`src/rtl/bits_to_bytes_packer.sv`:
```
// ============================================================================
// Module   : bits_to_bytes_packer
// Purpose  : Packs an LSB-first serial bit stream into bytes. Each byte goes out
//            on a byte stream and is also kept in a parallel byte array.
// Revision : 1.0 - initial release
// ============================================================================
`default_nettype none

module bits_to_bytes_packer #(
    parameter int MAX_BYTES = 32
) (
    input  logic                   clk,
    input  logic                   rst_n,
    input  logic                   start,
    input  logic [7:0]             len,
    input  logic                   bit_in,
    input  logic                   bit_valid,
    output logic                   bit_ready,
    output logic [7:0]             byte_out,
    output logic                   byte_valid,
    input  logic                   byte_ready,
    output logic                   byte_last,
    output logic [8*MAX_BYTES-1:0] out_bytes,
    output logic                   busy,
    output logic                   done
);

    localparam logic [7:0] c_MAX_LEN = 8'(MAX_BYTES);

    typedef enum logic [1:0] {
        S_IDLE    = 2'd0,
        S_COLLECT = 2'd1,
        S_EMIT    = 2'd2,
        S_DONE    = 2'd3
    } state_t;

    state_t     r_state;
    state_t     w_state_nxt;

    logic [7:0] r_len_eff;
    logic [7:0] r_shift;
    logic [2:0] r_bit_cnt;
    logic [7:0] r_byte_idx;
    logic [7:0] r_byte_out;
    logic       r_byte_last;
    logic [7:0] r_mem [MAX_BYTES];

    logic [7:0] w_len_eff;
    logic       w_start_acc;
    logic       w_bit_acc;
    logic       w_byte_hs;

    assign w_len_eff   = (len > c_MAX_LEN) ? c_MAX_LEN : len;
    assign w_start_acc = (r_state == S_IDLE) && start;
    assign w_bit_acc   = (r_state == S_COLLECT) && bit_valid;
    assign w_byte_hs   = (r_state == S_EMIT) && byte_ready;

    always_ff @(posedge clk or negedge rst_n) begin
        if (!rst_n) begin
            r_state <= S_IDLE;
        end else begin
            r_state <= w_state_nxt;
        end
    end

    always_comb begin
        w_state_nxt = r_state;
        case (r_state)
            S_IDLE: begin
                if (start) begin
                    w_state_nxt = (w_len_eff == 8'd0) ? S_DONE : S_COLLECT;
                end
            end
            S_COLLECT: begin
                if (bit_valid && (r_bit_cnt == 3'd7)) begin
                    w_state_nxt = S_EMIT;
                end
            end
            S_EMIT: begin
                if (byte_ready) begin
                    w_state_nxt = r_byte_last ? S_DONE : S_COLLECT;
                end
            end
            S_DONE:  w_state_nxt = S_IDLE;
            default: w_state_nxt = S_IDLE;
        endcase
    end

    always_ff @(posedge clk or negedge rst_n) begin
        if (!rst_n) begin
            r_len_eff   <= 8'd0;
            r_shift     <= 8'd0;
            r_bit_cnt   <= 3'd0;
            r_byte_idx  <= 8'd0;
            r_byte_out  <= 8'd0;
            r_byte_last <= 1'b0;
            for (int i = 0; i < MAX_BYTES; i++) begin
                r_mem[i] <= 8'd0;
            end
        end else begin
            if (w_start_acc) begin
                r_len_eff  <= w_len_eff;
                r_shift    <= 8'd0;
                r_bit_cnt  <= 3'd0;
                r_byte_idx <= 8'd0;
                for (int i = 0; i < MAX_BYTES; i++) begin
                    r_mem[i] <= 8'd0;
                end
            end

            if (w_bit_acc) begin
                r_shift[r_bit_cnt] <= bit_in;
                r_bit_cnt          <= r_bit_cnt + 3'd1;
                // The 8th bit bypasses the shift register straight into the byte.
                if (r_bit_cnt == 3'd7) begin
                    r_byte_out  <= {bit_in, r_shift[6:0]};
                    r_byte_last <= (r_byte_idx == (r_len_eff - 8'd1));
                end
            end

            if (w_byte_hs) begin
                for (int i = 0; i < MAX_BYTES; i++) begin
                    if (r_byte_idx == 8'(i)) begin
                        r_mem[i] <= r_byte_out;
                    end
                end
                if (!r_byte_last) begin
                    r_byte_idx <= r_byte_idx + 8'd1;
                end
            end
        end
    end

    generate
        for (genvar gi = 0; gi < MAX_BYTES; gi++) begin : g_out_bytes
            assign out_bytes[8*gi +: 8] = r_mem[gi];
        end
    endgenerate

    assign bit_ready  = (r_state == S_COLLECT);
    assign byte_valid = (r_state == S_EMIT);
    assign byte_out   = r_byte_out;
    assign byte_last  = r_byte_last;
    assign busy       = (r_state == S_COLLECT) || (r_state == S_EMIT);
    assign done       = (r_state == S_DONE);

endmodule

`default_nettype wire
```
`config.mk`:
```
export PLATFORM = ihp-sg13g2
export DESIGN_NAME = bits_to_bytes_packer
export DESIGN_NICKNAME = d
export VERILOG_FILES = /design/src/rtl/bits_to_bytes_packer.sv
export SDC_FILE = /design/constraint.sdc
export NUM_CORES = 1
export LEC_CHECK = 0
export ABC_AREA = 1
export BUFFER_PORTS_ARGS = -buffer_cell sg13g2_buf_2
export CORE_AREA = 17 17 327 330
export CTS_BUF_LIST = sg13g2_buf_2 sg13g2_buf_4 sg13g2_buf_8
export DETAILED_ROUTE_END_ITERATION = 8
export DIE_AREA = 0 0 344 347
export SLEW_MARGIN = 20
export SYNTH_ARGS = -nofsm -noshare
export SYNTH_HDL_FRONTEND = slang
export SYNTH_SLANG_ARGS = --single-unit
export TNS_END_PERCENT = 10
```
`constraint.sdc`:
```
create_clock -name clk -period 1.25 [get_ports clk]
set_clock_uncertainty 0.05 [all_clocks]
set_input_delay 0.0625 -clock clk [delete_from_list [all_inputs] [get_ports clk]]
set_output_delay 0.0625 -clock clk [all_outputs]
set_load 0.02 [all_outputs]
```
### Yosys cells after proc, flatten, opt, wreduce, memory -nomap -nowiden

Cells that the tools add are included.

| cells by class | value |
|---|---|
| order comparisons | 3 |
| add/subtract/negate cells | 3 |
| reductions and logical operators | 12 |
| equal/unequal tests | 39 |
| muxes and demuxes | 51 |

Operator list:

| kind | count |
|---|---|
| two-way mux 256 bit | 2 |
| two-way mux 8 bit | 38 |
| equality test 8 x 5 -> 1 bit (second input constant) | 16 |
| equality test 8 x 4 -> 1 bit (second input constant) | 8 |
| equality test 8 x 3 -> 1 bit (second input constant) | 4 |
| equality test 8 x 2 -> 1 bit (second input constant) | 2 |
| logical NOT 8 bit | 2 |
| two-way mux 2 bit | 5 |
| adder 8 x 1 -> 8 bit (second input constant) | 1 |
| bitwise mux 8 bit | 1 |
| equality test 8 x 1 -> 1 bit (second input constant) | 1 |
| equality test 8 bit | 1 |
| > comparator 8 x 6 -> 1 bit (second input constant) | 1 |
| one-hot mux 2 bit (4 select lines) | 1 |
| subtractor 8 x 1 -> 8 bit (second input constant) | 1 |
| two-way mux 3 bit | 2 |
| logical AND 1 bit | 5 |
| equality test 2 bit (second input constant) | 2 |
| < comparator 3 x 4 -> 1 bit (second input constant) | 1 |
| != test 2 x 1 -> 1 bit (second input constant) | 2 |
| adder 3 x 1 -> 3 bit (second input constant) | 1 |
| demux 1 bit (select 3 bit) | 1 |
| equality test 3 bit (second input constant) | 1 |
| greater-or-equal comparator 3 x 1 -> 1 bit (second input constant) | 1 |
| other kinds (8) | 8 |

| storage, ports and cells | value |
|---|---|
| word-level logic and storage cells | 147 |
| bits in registers | 294 |
| bits of input ports | 14 |
| output and inout bits | 269 |

### Longest topological paths before layout

Gate-level depths: netlist (run 1).

| depth | value |
|---|---|
| depth after elaboration | 6 |
| depth in mapped cells | 12 |
| gate-level depth less buffers | 10 |

### Least setup slack after synthesis (run 1)

OpenSTA, ideal clock, no wires.

| path | value |
|---|---|
| path type | register to register |
| start point | register r_state[1] |
| end point | register r_mem, in the netlist out_bytes[102] |
| setup slack | -0.031 ns |
| arrival time | 1.105 ns |
| path buffers | 2 |
| data required time | 1.074 ns |
| stages on the path, launching flop included | 10 |
| clock period less this slack | 1.281 ns |
| path through | dfrbpq_1 -> inv_8 -> nor2_2 -> nand2_2 -> nor3_2 -> nand3_1 -> buf_4 -> buf_16 -> nand3_1 -> o21ai_1 |

| on the way | value |
|---|---|
| elaborated cells on any way between the ends | 7 |

RTL lines:

| item | line | text |
|---|---|---|
| from (decl) | 37 | `state_t r_state;` |
| from (signal assigned) | 62 | `r_state <= w_state_nxt;` |
| equality test 2 bit | n/a |  |
| net byte_valid | 20 | `output logic byte_valid,` |
| logical AND 1 bit | 56 | `assign w_byte_hs = (r_state == S_EMIT) && byte_ready;` |
| two-way mux 256 bit | 121 | `if (w_byte_hs) begin` |
| to (signal, indexed assignment) | 124 | `r_mem[i] <= r_byte_out;` |
| to (decl) | 46 | `logic [7:0] r_mem [MAX_BYTES];` |

The timed path passes the listed nets, and every way through them passes these cells.
A chain may end at the register's enable or synchronous reset.

### Final worst setup path (run 1)

| path | value |
|---|---|
| start point | register r_state[1] |
| end point | register r_mem, in the netlist out_bytes[222] |

| on the way | value |
|---|---|
| word-level cells in the longest chain between the ends | 5 |
| elaborated cells on any way between the ends | 7 |

RTL lines:

| item | line | text |
|---|---|---|
| logical NOT 2 bit | 54 | `assign w_start_acc = (r_state == S_IDLE) && start;` |
| logical AND 1 bit | 54 |  |
| two-way mux 256 bit | 101 | `if (w_start_acc) begin` |
| two-way mux 8 bit | 123 | `if (r_byte_idx == 8'(i)) begin` |
| two-way mux 256 bit (*) | 121 |  |

Mark *: on every way between the ends. The rest lies on a longest branch, timed or not.

==> summary.md, run 1 <==
| Metric | Value |
|---|---|
| Outcome | `finished, violations left` |
| Violated checks | `max-fanout violations, negative setup slack` |
| CTS Buf Count | `47` |
| Critical path launch point | `r_state[1]` |
| CP Buf/Inv Count | `5` |
| Nets | `1705` |
| H-tree levels | `3` |
| Cells after Synth | `1167` |
| Drt total wl | `62200 um` |
| Slew @ Worst Pin | `0.278 ns` |
| Number of max-cap violations | `0` |
| Largest net degree at the start of global routing | `9` |
| Cell variety after synth | `26` |
| Post-synthesis cell area | `0.0238 mm2` |
| Compound-cell area share of the yosys netlist | `11.2%` |
| Die H | `347 um` |
| Sequential share of the synthesized area | `59.9%` |
| Vias per cell | `6.32` |
| Slew HR | `88.9%` |
| Worst Hold Class | `in -> reg` |
| Reg-to-reg critical path startpoint | `r_state[1]` |
| Mux cell area share after synthesis | `0%` |
| Simple-gate area share of the yosys netlist | `15.3%` |
| Post-synthesis register bit count | `291` |
| Post-Syn Nets | `1181` |
| Mean Syn Cell Area | `20.4 um2` |
| Placed Instance Area | `0.0267 mm2` |
| Core area | `0.0960 mm2` |
| Syn. warnings | `1` |
| Arrival @ worst endpoint | `1.41 ns` |
| CTS tree | `built` |
| Multi-input gate area | `0.00646 mm2` |
| Most common flop cell mapped by yosys | `dfrbpq_1` |
| DR WL Metal3 | `28900 um` |
| Synth top area share | `59.9%` |
| Xor and xnor area share after synthesis | `0.427%` |
| Detail Placement HPWL | `48500 um` |
| Site Rows | `82` |
| Drt drc | `0` |
| Synth cell count leaders | `302 x nand3_1, 291 x dfrbpq_1, 283 x o21ai_1` |
| Most frequent cell after synthesis | `nand3_1` |
| GRT Util Overall | `6.61%` |
| Setup TNS | `-0.0889 ns` |
| Fin. Hold Viols | `0` |
| Pins over their fanout limit | `1` |
| Critical Path End Type | `flop` |
| Die area | `0.119 mm2` |
| Drt wl/cell | `36.7 um` |
| Vias in the first global route | `11000` |
| Initial antenna violation count | `2` |
| Synth area leader | `dfrbpq_1` |
| Top delay family on crit path | `buffers and inverters` |
| Metal4 wire length | `1200 um` |
| Final setup viols | `11` |
| Reg clk slew, reported paths | `0.03 ns` |
| Maximum clock frequency | `783 MHz` |
| Area delta synth->final | `21.5%` |
| CP max-delay cell | `dfrbpq_2` |
| TritonRoute pass-1 iters | `4` |
| Clock root cell | `buf_8` |
| Wire length of the first global-routing pass | `89300 um` |
| Peak supply drop | `0.00928 V` |
| Static Leak | `4380 nW` |
| Skew-Pair Late Insertion Delay | `0.32 ns` |
| CP Class | `reg -> reg` |
| Routed Antenna Nets | `0` |
| RD Place Congestion | `0.553` |
| Metal2 Wirelength | `32100 um` |
| Post-route minimum period | `1.28 ns` |
| Final period utilization | `102%` |
| CTS max path bufs | `3` |
| 1st-iter DRT viols | `502` |
| PnR worst setup slack | `-0.0266 ns` |
| Critical path required time | `1.39 ns` |
| Main combinational cell family by area after synthesis | `simple AND/OR/NAND/NOR gates` |
| Hold Startpoint | `start` |
| Worst-path cell chain | `inv_8, nor2_2, nand2_2, nor3_2, buf_8, nand3_1, buf_4, buf_1, buf_2, o21ai_1` |
| Ratio of cells with drive above 1 in the final layout | `32.9%` |
| Register area | `0.0143 mm2` |
| Port Buffers | `282` |
| Design Area, Final | `0.0289 mm2` |
| Vias | `10700` |
| Power Density | `771 mW/mm2` |
| Tap cells | `0` |
| Clk sinks | `291` |
| Slew Viols, Final | `0` |
| Startpoint types | `flop` |
| Die width | `344 um` |
| Worst-path fanout max | `8` |
| Fillers | `6280` |
| RSZ-0062 raised after global routing | `true` |
| I/O pin total | `283` |
| CP max stage delay | `0.21 ns` |
| GRT Residual Overflow | `0` |
| Synth area leaders | `dfrbpq_1 60%, nand3_1 12%, o21ai_1 11%` |
| Initial Utilization | `24.8%` |
==> layout make-up <==
class	instances	area share, %
diodes	1	0.0188
clock buffers	50	4.08
clock inverters	3	0.100
inverters	39	0.791
multi-input cells	705	22.3
flip-flops and latches	291	49.3
repair buffers	607	23.4
==> metrics by stage <==
stage               setup slack [ns]  hold slack [ns]  power, mW  util [%]  instances
floorplan                   -0.00904            0.110       15.6         -       1167
global placement             -0.0527            0.197       16.9      27.9       1613
detailed placement           -0.0901            0.197       16.9      27.9       1615
CTS                          -0.0682          0.00301       22.4      29.8       1693
global route                  -0.150           0.0228       23.1      30.1       1695
finish                       -0.0266           0.0505       22.3      30.1       1696
==> path summary, 6_finish.rpt <==
check | end | slack, ns | cells after the start
max | out_bytes[222] | -0.03 | 10
min | r_state[1] | 0.05 | 5
max reg2reg | out_bytes[222] | -0.03 | 10
min reg2reg | byte_out[5] | 0.24 | 2
max in group asynchronous | out_bytes[161] | 0.56 | 4
min in group asynchronous | out_bytes[140] | 0.06 | 2
==> report_power, final <==
part	total, mW	internal (mW)	switching (mW)
Combinational	3.39	1.22	2.18
Clock	5.43	2.97	2.46
Sequential	13.5	13.2	0.230
Total	22.3	17.4	4.87
==> worst register-to-register path, stage by stage (launching register included) <==
cell and delay (ns):
dfrbpq_2 0.21, inv_8 0.03, nor2_2 0.06, nand2_2 0.12
nor3_2 0.12, buf_8 0.12, nand3_1 0.07, buf_4 0.11
buf_1 0.08, buf_2 0.08, o21ai_1 0.09
==> routing by layer <==
layer	vias to the layer above	global-route usage [%]	share of wire, %
Metal5	-	0	0
Metal4	0	0.0938	1.9
Metal3	179	11.1	46
Metal1	5363	-	-
Metal2	5170	15.7	52
==> cell families (layout without fill, tap and decap cells) <==
logic type / after synthesis / after routing
simple gates: 404 / 404
xor+xnor: 7 / 7
compound gates: 294 / 294
flops: 291 / 291
other cells: 0 / 1
buf+inv: 171 / 699
==> cell usage in the layout (no fill, tap or decap) <==
cell type      instances
nand3b_1               2
dlygate4sd3_1         11
inv_2                  3
nand2b_1               4
and3_2                 1
nor4_2                 1
inv_1                 36
a21oi_1               10
o21ai_1              283
dfrbpq_2               2
buf_2                342
nand3_1              302
xor2_1                 1
dfrbpq_1             289
nor3_2                 9
nand2_1               47
inv_4                  2
nor2b_1                2
nand2_2                6
nor2_1                11
a21o_1                 1
buf_8                126
antennanp              1
nor2_2                11
buf_1                125
xnor2_1                6
nand4_1                2
buf_4                 53
inv_8                  1
nor3_1                 6
==> flip-flops by register name, indices dropped and copies added, names as in the netlist <==
signal / cells
byte_last: 1
byte_out: 8
out_bytes: 256
r_bit_cnt: 3
r_byte_idx: 8
r_len_eff: 6
r_shift: 7
r_state: 2
==> repair_timing <==
item | 4_1_cts | 5_1_grt
pin swaps | 8 | 6
setup endpoints to repair | 189 | 268
hold buffers | 11 | 0
endpoints found under the hold margin | 16 | 0
setup buffers | 14 | 2
gates resized for setup | 43 | 49
Note: power is estimated with default switching activity, not from simulation.
==> run 2: changes to the inputs <==
--- a/config.mk
+++ b/config.mk
@@ -5,12 +5,12 @@
 export SDC_FILE = /design/constraint.sdc
 export NUM_CORES = 1
 export LEC_CHECK = 0
-export ABC_AREA = 1
 export BUFFER_PORTS_ARGS = -buffer_cell sg13g2_buf_2
-export CORE_AREA = 17 17 327 330
+export CAP_MARGIN = 5
+export CORE_AREA = 17 17 325 328
 export CTS_BUF_LIST = sg13g2_buf_2 sg13g2_buf_4 sg13g2_buf_8
 export DETAILED_ROUTE_END_ITERATION = 8
-export DIE_AREA = 0 0 344 347
+export DIE_AREA = 0 0 342 345
 export SLEW_MARGIN = 20
 export SYNTH_ARGS = -nofsm -noshare
 export SYNTH_HDL_FRONTEND = slang
==> summary.md, run 2 <==
| Metric | Value |
|---|---|
| Critical path required time | `1.37 ns (was 1.39 ns)` |
| # diodes | `0 (was 1)` |
| Share of the core filled with cells | `31.9% (was 30.1%)` |
| Initial antenna violation count | `0 (was 2)` |
| Syn. warnings | `1 (unchanged)` |
| Cell variety after synth | `33 (was 26)` |
| Post-Syn Nets | `1146 (was 1181)` |
| Placed Instance Area | `0.0280 mm2 (was 0.0267 mm2)` |
| Synth area leader | `dfrbpq_1 (unchanged)` |
| TritonRoute pass-1 iters | `4 (unchanged)` |
| Outcome | `finished, violations left (unchanged)` |
| Synth area leaders | `dfrbpq_1 61%, mux2_1 14%, and2_1 6.8% (was dfrbpq_1 60%, nand3_1 12%, o21ai_1 11%)` |
| Nets | `1651 (was 1705)` |
| Most frequent cell after synthesis | `dfrbpq_1 (was nand3_1)` |
| Routed Antenna Nets | `0 (unchanged)` |
| Wire length of the first global-routing pass | `87800 um (was 89300 um)` |
| Drt drc | `0 (unchanged)` |
| Final cell count without fillers | `1642 (was 1696)` |
| Largest net degree at the start of global routing | `9 (unchanged)` |
| CTS max path bufs | `3 (unchanged)` |
| Die H | `345 um (was 347 um)` |
| Maximum clock frequency | `795 MHz (was 783 MHz)` |
| Setup TNS | `-0.00744 ns (was -0.0889 ns)` |
| Placed cells | `1556 (was 1615)` |
| Compound-cell area share of the yosys netlist | `4.66% (was 11.2%)` |
| Ratio of cells with drive above 1 in the final layout | `33.4% (was 32.9%)` |
| Clk sinks | `291 (unchanged)` |
| Post-synthesis cell area | `0.0235 mm2 (was 0.0238 mm2)` |
| CP dominant cell by count | `buf_2` |
| Clock root cell | `buf_8 (unchanged)` |
| Sequential share of the synthesized area | `60.6% (was 59.9%)` |
| Synth top area share | `60.6% (was 59.9%)` |
| H-tree levels | `3 (unchanged)` |
| Worst-path cell chain | `dlygate4sd3_1, buf_2, nand3b_1, buf_4, buf_2, or2_1, nor3_2, buf_8, buf_16, nand2_1, o21ai_1 (was inv_8, nor2_2, nand2_2, nor3_2, buf_8, nand3_1, buf_4, buf_1, buf_2, o21ai_1)` |
| I/O pin total | `283 (unchanged)` |
| Site Rows | `81 (was 82)` |
| Reg clk slew, reported paths | `0.03 ns (about the same)` |
| Drt wl/cell | `37.4 um (was 36.7 um)` |
| Synth cell count leaders | `291 x dfrbpq_1, 180 x mux2_1, 176 x and2_1 (was 302 x nand3_1, 291 x dfrbpq_1, 283 x o21ai_1)` |
| Post-synthesis register bit count | `291 (unchanged)` |
| Die width | `342 um (was 344 um)` |
| Top delay family on crit path | `buffers and inverters (unchanged)` |
| Leading cell type in the layout, fill and taps excluded | `buf_2 (unchanged)` |
| Simple-gate area share of the yosys netlist | `15.5% (was 15.3%)` |
| Most frequent cells in the layout | `333 x buf_2, 280 x dfrbpq_1, 180 x mux2_1, 173 x and2_1, 116 x buf_1 (was 342 x buf_2, 302 x nand3_1, 289 x dfrbpq_1, 283 x o21ai_1, 126 x buf_8)` |
| Number of max-cap violations | `0 (unchanged)` |
| Slew Viols, Final | `0 (unchanged)` |
| Skew-Pair Late Insertion Delay | `0.31 ns (was 0.32 ns)` |
| Slew HR | `88.5% (was 88.9%)` |
| Drt total wl | `61500 um (was 62200 um)` |
| CP max stage delay | `0.37 ns (was 0.21 ns)` |
| Most common flop cell mapped by yosys | `dfrbpq_1 (unchanged)` |
| CTS tree | `built (unchanged)` |
| CP max-delay cell | `dlygate4sd3_1 (was dfrbpq_2)` |
| Final setup viols | `1 (was 11)` |
| Area delta synth->final | `27.7% (was 21.5%)` |
| Initial Utilization | `25.0% (was 24.8%)` |
| Main combinational cell family by area after synthesis | `simple AND/OR/NAND/NOR gates (unchanged)` |
| RSZ-0062 raised after global routing | `true (unchanged)` |
| Core area | `0.0942 mm2 (was 0.0960 mm2)` |
| Critical Path End Type | `flop (unchanged)` |
| Slew @ Worst Pin | `0.289 ns (was 0.278 ns)` |
| Detail Placement HPWL | `47700 um (was 48500 um)` |
| Static Leak | `4210 nW (was 4380 nW)` |
| Vias | `9932 (was 10700)` |
| 1st-iter DRT viols | `416 (was 502)` |
| Max reg flops | `256 (unchanged)` |
| PnR worst setup slack | `-0.00744 ns (was -0.0266 ns)` |
| CTS Buf Count | `47 (unchanged)` |
| Peak supply drop | `0.00771 V (was 0.00928 V)` |
| RD Place Congestion | `0.558 (was 0.553)` |
| Final period utilization | `101% (was 102%)` |
| Vias per cell | `6.05 (was 6.32)` |
| Mean Syn Cell Area | `20.8 um2 (was 20.4 um2)` |
| Violated checks | `negative setup slack (was max-fanout violations, negative setup slack)` |
| Power Density | `712 mW/mm2 (was 771 mW/mm2)` |
| Tap cells | `0 (unchanged)` |
| Vias in the first global route | `10600 (was 11000)` |
| Post-route minimum period | `1.26 ns (was 1.28 ns)` |
| GRT Residual Overflow | `0 (unchanged)` |
| Worst Hold Class | `in -> async (was in -> reg)` |
| Fin. Hold Viols | `0 (unchanged)` |
| Port Buffers | `282 (unchanged)` |
| Startpoint types | `primary input (was flop)` |
| Xor and xnor area share after synthesis | `0.556% (was 0.427%)` |
| GRT Util Overall | `6.66% (was 6.61%)` |
| Arrival @ worst endpoint | `1.38 ns (was 1.41 ns)` |
| Cells after Synth | `1132 (was 1167)` |
| Pins over their fanout limit | `0 (was 1)` |
| CP Buf/Inv Count | `6 (was 5)` |
| CP Class | `in -> reg (was reg -> reg)` |
| Design Area, Final | `0.0300 mm2 (was 0.0289 mm2)` |
| Die area | `0.118 mm2 (was 0.119 mm2)` |
| Mux cell area share after synthesis | `13.9% (was 0%)` |
| Worst-path fanout max | `8 (unchanged)` |
## run 2: path summary, 6_finish.rpt
path / start / endpoint / slack [ns] / cells after the start
min reg2reg: r_shift[2] / r_shift[2] / 0.24 / 2
min in group clk: r_shift[2] / r_shift[2] / 0.24 / 2
max in group asynchronous: rst_n / out_bytes[150] / 0.67 / 4
max: byte_ready / out_bytes[117] / -0.007 / 11
max reg2reg: r_state[0] / out_bytes[117] / 0 / 9
min: rst_n / out_bytes[136] / 0.14 / 3
## run 2: power by group
part           internal (mW)  switching, mW
combinational          0.973           1.70
clock                   2.91           2.44
sequential              13.0          0.312
## run 2: tightest hold or removal path, stage by stage
cell,delay (ns)
buf_2,0.11
buf_8,0.12
buf_8,0.09
## run 2: cells by family after synthesis
kind of cell,Yosys count
xor+xnor,9
mux,180
compound gates,119
flops,291
simple gates,407
buf+inv,126
## run 2: cell type report
cell class	instances	area, um2
Sequential cell	291	14300
Timing Repair Buffer	565	6200
Clock buffer	49	1160
Clock inverter	5	41.7
Multi-Input combinational cell	715	8250
Fill cell	6117	64200
Inverter	17	94.3
## run 2: timing repair
action / in CTS / in global routing
endpoints found under the setup margin: 178 / 266
resized for setup: 30 / 53
pin swaps: 4 / 19
endpoints found under the hold margin: 19 / 0
hold buffers: 12 / 0
setup buffers: 4 / 16
## run 2: stage by stage
stage	total power [mW]	hold WS [ns]	worst slack (ns)
floorplan	14.5	0.110	-0.0345
global placement	16.1	0.205	-0.146
detailed placement	16.1	0.212	-0.194
CTS	21.5	0.135	-0.0281
global route	22.1	0.124	-0.0885
finish	21.4	0.137	-0.00744
## run 2: per-layer routing
metal | GRT usage (%) | vias up | routed length (um)
Metal2 | 15.4 | 4746 | 31200
Metal3 | 11.5 | 127 | 29200
Metal1 | - | 5059 | -
Metal4 | 0.0829 | 0 | 1060
Metal5 | 0 | - | 0
==> run 3: changes to the inputs <==
--- a/config.mk
+++ b/config.mk
@@ -7,12 +7,12 @@
 export LEC_CHECK = 0
 export BUFFER_PORTS_ARGS = -buffer_cell sg13g2_buf_2
 export CAP_MARGIN = 5
-export CORE_AREA = 17 17 325 328
+export CORE_AREA = 25 25 333 336
 export CTS_BUF_LIST = sg13g2_buf_2 sg13g2_buf_4 sg13g2_buf_8
 export DETAILED_ROUTE_END_ITERATION = 8
-export DIE_AREA = 0 0 342 345
+export DIE_AREA = 0 0 358 361
 export SLEW_MARGIN = 20
 export SYNTH_ARGS = -nofsm -noshare
 export SYNTH_HDL_FRONTEND = slang
 export SYNTH_SLANG_ARGS = --single-unit
-export TNS_END_PERCENT = 10
+export TNS_END_PERCENT = 100
==> summary.md, run 3 (synthesized netlist as in run 2, its figures left out) <==
| Metric | Value |
|---|---|
| Outcome | `finished, violations left (unchanged)` |
| Violated checks | `negative setup slack (unchanged)` |
| Leading cell type in the layout, fill and taps excluded | `buf_2 (unchanged)` |
| Worst-path fanout max | `8 (unchanged)` |
| Fin. Hold Viols | `0 (unchanged)` |
| CTS tree | `built (unchanged)` |
| R2R cell count | `7 (was 9)` |
| Area delta synth->final | `28.9% (was 27.7%)` |
| GRT Residual Overflow | `0 (unchanged)` |
| Arrival @ worst endpoint | `1.46 ns (was 1.38 ns)` |
| Metal4 wire length | `281 um (was 1060 um)` |
| Vias | `9643 (was 9932)` |
| 1st-iter DRT viols | `373 (was 416)` |
| Post-Place Setup Slack | `-0.154 ns (was -0.194 ns)` |
| Slew Viols, Final | `0 (unchanged)` |
| GRT Util Overall | `6.27% (was 6.66%)` |
| DR WL Metal3 | `35600 um (was 29200 um)` |
| Peak supply drop | `0.00885 V (was 0.00771 V)` |
| Die width | `358 um (was 342 um)` |
| Power Density | `705 mW/mm2 (was 712 mW/mm2)` |
| Wire length of the first global-routing pass | `90200 um (was 87800 um)` |
| Final period utilization | `106% (was 101%)` |
| Total power | `21.4 mW (about the same)` |
| Slew HR | `88.6% (was 88.5%)` |
| RD Place Congestion | `0.586 (was 0.558)` |
| Register area | `0.0143 mm2 (about the same)` |
| Worst Hold Class | `reg -> reg (was in -> async)` |
| # diodes | `0 (unchanged)` |
| Vias per cell | `5.87 (was 6.05)` |
| Drt drc | `0 (unchanged)` |
| Final Hold Slack | `0.242 ns (was 0.137 ns)` |
| Critical Path End Type | `flop (unchanged)` |
| Detail Placement HPWL | `49800 um (was 47700 um)` |
| Die H | `361 um (was 345 um)` |
| Initial antenna violation count | `0 (unchanged)` |
| Uppermost routed layer | `Metal4 (unchanged)` |
| CTS Buf Count | `46 (was 47)` |
| Reg clk slew, reported paths | `0.04 ns (was 0.03 ns)` |
| Clock root cell | `buf_8 (unchanged)` |
| Port Buffers | `282 (unchanged)` |
| Nets | `1655 (was 1651)` |
| Tap cells | `0 (unchanged)` |
| Maximum clock frequency | `756 MHz (was 795 MHz)` |
| Slew @ Worst Pin | `0.285 ns (was 0.289 ns)` |
| Vias in the first global route | `10700 (was 10600)` |
| H-tree levels | `3 (unchanged)` |
| Site Rows | `81 (unchanged)` |
| CTS max path bufs | `3 (unchanged)` |
| Core area | `0.0941 mm2 (was 0.0942 mm2)` |
| Fillers | `6017 (was 6117)` |
| Largest net degree at the start of global routing | `9 (unchanged)` |
| Initial Utilization | `25.0% (about the same)` |
| Drt total wl | `63800 um (was 61500 um)` |
| Clk sinks | `291 (unchanged)` |
| Drt wl/cell | `38.8 um (was 37.4 um)` |
| Metal2 Wirelength | `27900 um (was 31200 um)` |
| PnR worst setup slack | `-0.0734 ns (was -0.00744 ns)` |
| Routed Antenna Nets | `0 (unchanged)` |
| RSZ-0062 raised after global routing | `true (unchanged)` |
| Skew-Pair Late Insertion Delay | `0.32 ns (was 0.31 ns)` |
| Share of the core filled with cells | `32.2% (was 31.9%)` |
| I/O pin total | `283 (unchanged)` |
| TritonRoute pass-1 iters | `4 (unchanged)` |
| Number of max-cap violations | `0 (unchanged)` |
| Startpoint types | `flop (was primary input)` |
| Static Leak | `4210 nW (about the same)` |
| Multi-input gate area | `0.00834 mm2 (was 0.00825 mm2)` |
| Pins over their fanout limit | `0 (unchanged)` |
| Final setup viols | `85 (was 1)` |
| CP Class | `reg -> reg (was in -> reg)` |
| Ratio of cells with drive above 1 in the final layout | `34.0% (was 33.4%)` |
| Die area | `0.129 mm2 (was 0.118 mm2)` |
| Most frequent cells in the layout | `328 x buf_2, 286 x dfrbpq_1, 180 x mux2_1, 174 x and2_1, 125 x buf_1 (was 333 x buf_2, 280 x dfrbpq_1, 180 x mux2_1, 173 x and2_1, 116 x buf_1)` |
| Critical path required time | `1.38 ns (was 1.37 ns)` |
| Max reg flops | `256 (unchanged)` |
| Hold Crit Depth | `2` |
| Post-route minimum period | `1.32 ns (was 1.26 ns)` |
run 3: changes by cell type in the layout (fill, tap and decap cells not counted), moves of 3 or more:
cell,previous run,this run
nand2b_1,6,3
nor2_2,7,10
dfrbpq_1,280,286
buf_1,116,125
buf_2,333,328
nand2b_2,0,3
buf_8,108,123
nor2_1,12,9
nand2_1,75,60
buf_4,42,26
nand2_2,22,37
dfrbpq_2,11,5
run 3: area by class of cell:
type | count | area share [%]
multi-input combinational | 715 | 27.5
inverter | 17 | 0.311
clock buffer | 50 | 3.89
clock inverter | 1 | 0.0239
sequential | 291 | 47.1
timing repair buffer | 570 | 21.2
run 3: critical path, stage by stage (launching register included):
cell and delay (ns):
dfrbpq_2 0.18, or2_1 0.13, buf_8 0.09, nand2b_2 0.13
nor2_1 0.23, nand2_1 0.10, buf_4 0.13, mux2_1 0.15
run 3: metrics by stage:
| stage | area, um2 | instances | TNS [ns] |
|---|---|---|---|
| 2_1_floorplan | 23500 | 1132 | -0.276 |
| 3_3_place_gp | 27700 | 1555 | -12.82 |
| 3_5_place_dp | 27700 | 1555 | -14.34 |
| 4_1_cts | 29600 | 1634 | -3.45 |
| 5_1_grt | 30300 | 1644 | -16.97 |
| 6_report | 30300 | 1644 | -2.95 |
run 3: power breakdown:
group	internal, mW	switching [mW]
sequential	13.0	0.230
combinational	0.969	1.77
clock	2.95	2.42
total	16.9	4.43
run 3: final timing paths:
check                               from        endpoint  slack, ns
setup / recovery           r_byte_idx[6]   out_bytes[19]      -0.07
hold / removal                r_shift[0]      r_shift[0]       0.24
setup reg to reg           r_byte_idx[6]   out_bytes[19]      -0.07
hold reg to reg               r_shift[0]      r_shift[0]       0.24
max in group asynchronous          rst_n  out_bytes[113]       0.25
min in group asynchronous          rst_n      r_state[0]       0.39
run 3: metal layers:
| metal | track usage (%) | vias to the layer above |
|---|---|---|
| Metal1 | - | 5052 |
| Metal2 | 12.2 | 4534 |
| Metal3 | 12.7 | 57 |
| Metal4 | 0.0226 | 0 |
| Metal5 | 0 | - |
run 3: repair_timing:
item,4_1_cts,5_1_grt
cloned,0,0
setup endpoints to repair,255,284
hold buffers,13,0
resized for setup,59,99
hold endpoints to repair,21,0
setup buffers,17,11
pin swaps,38,22
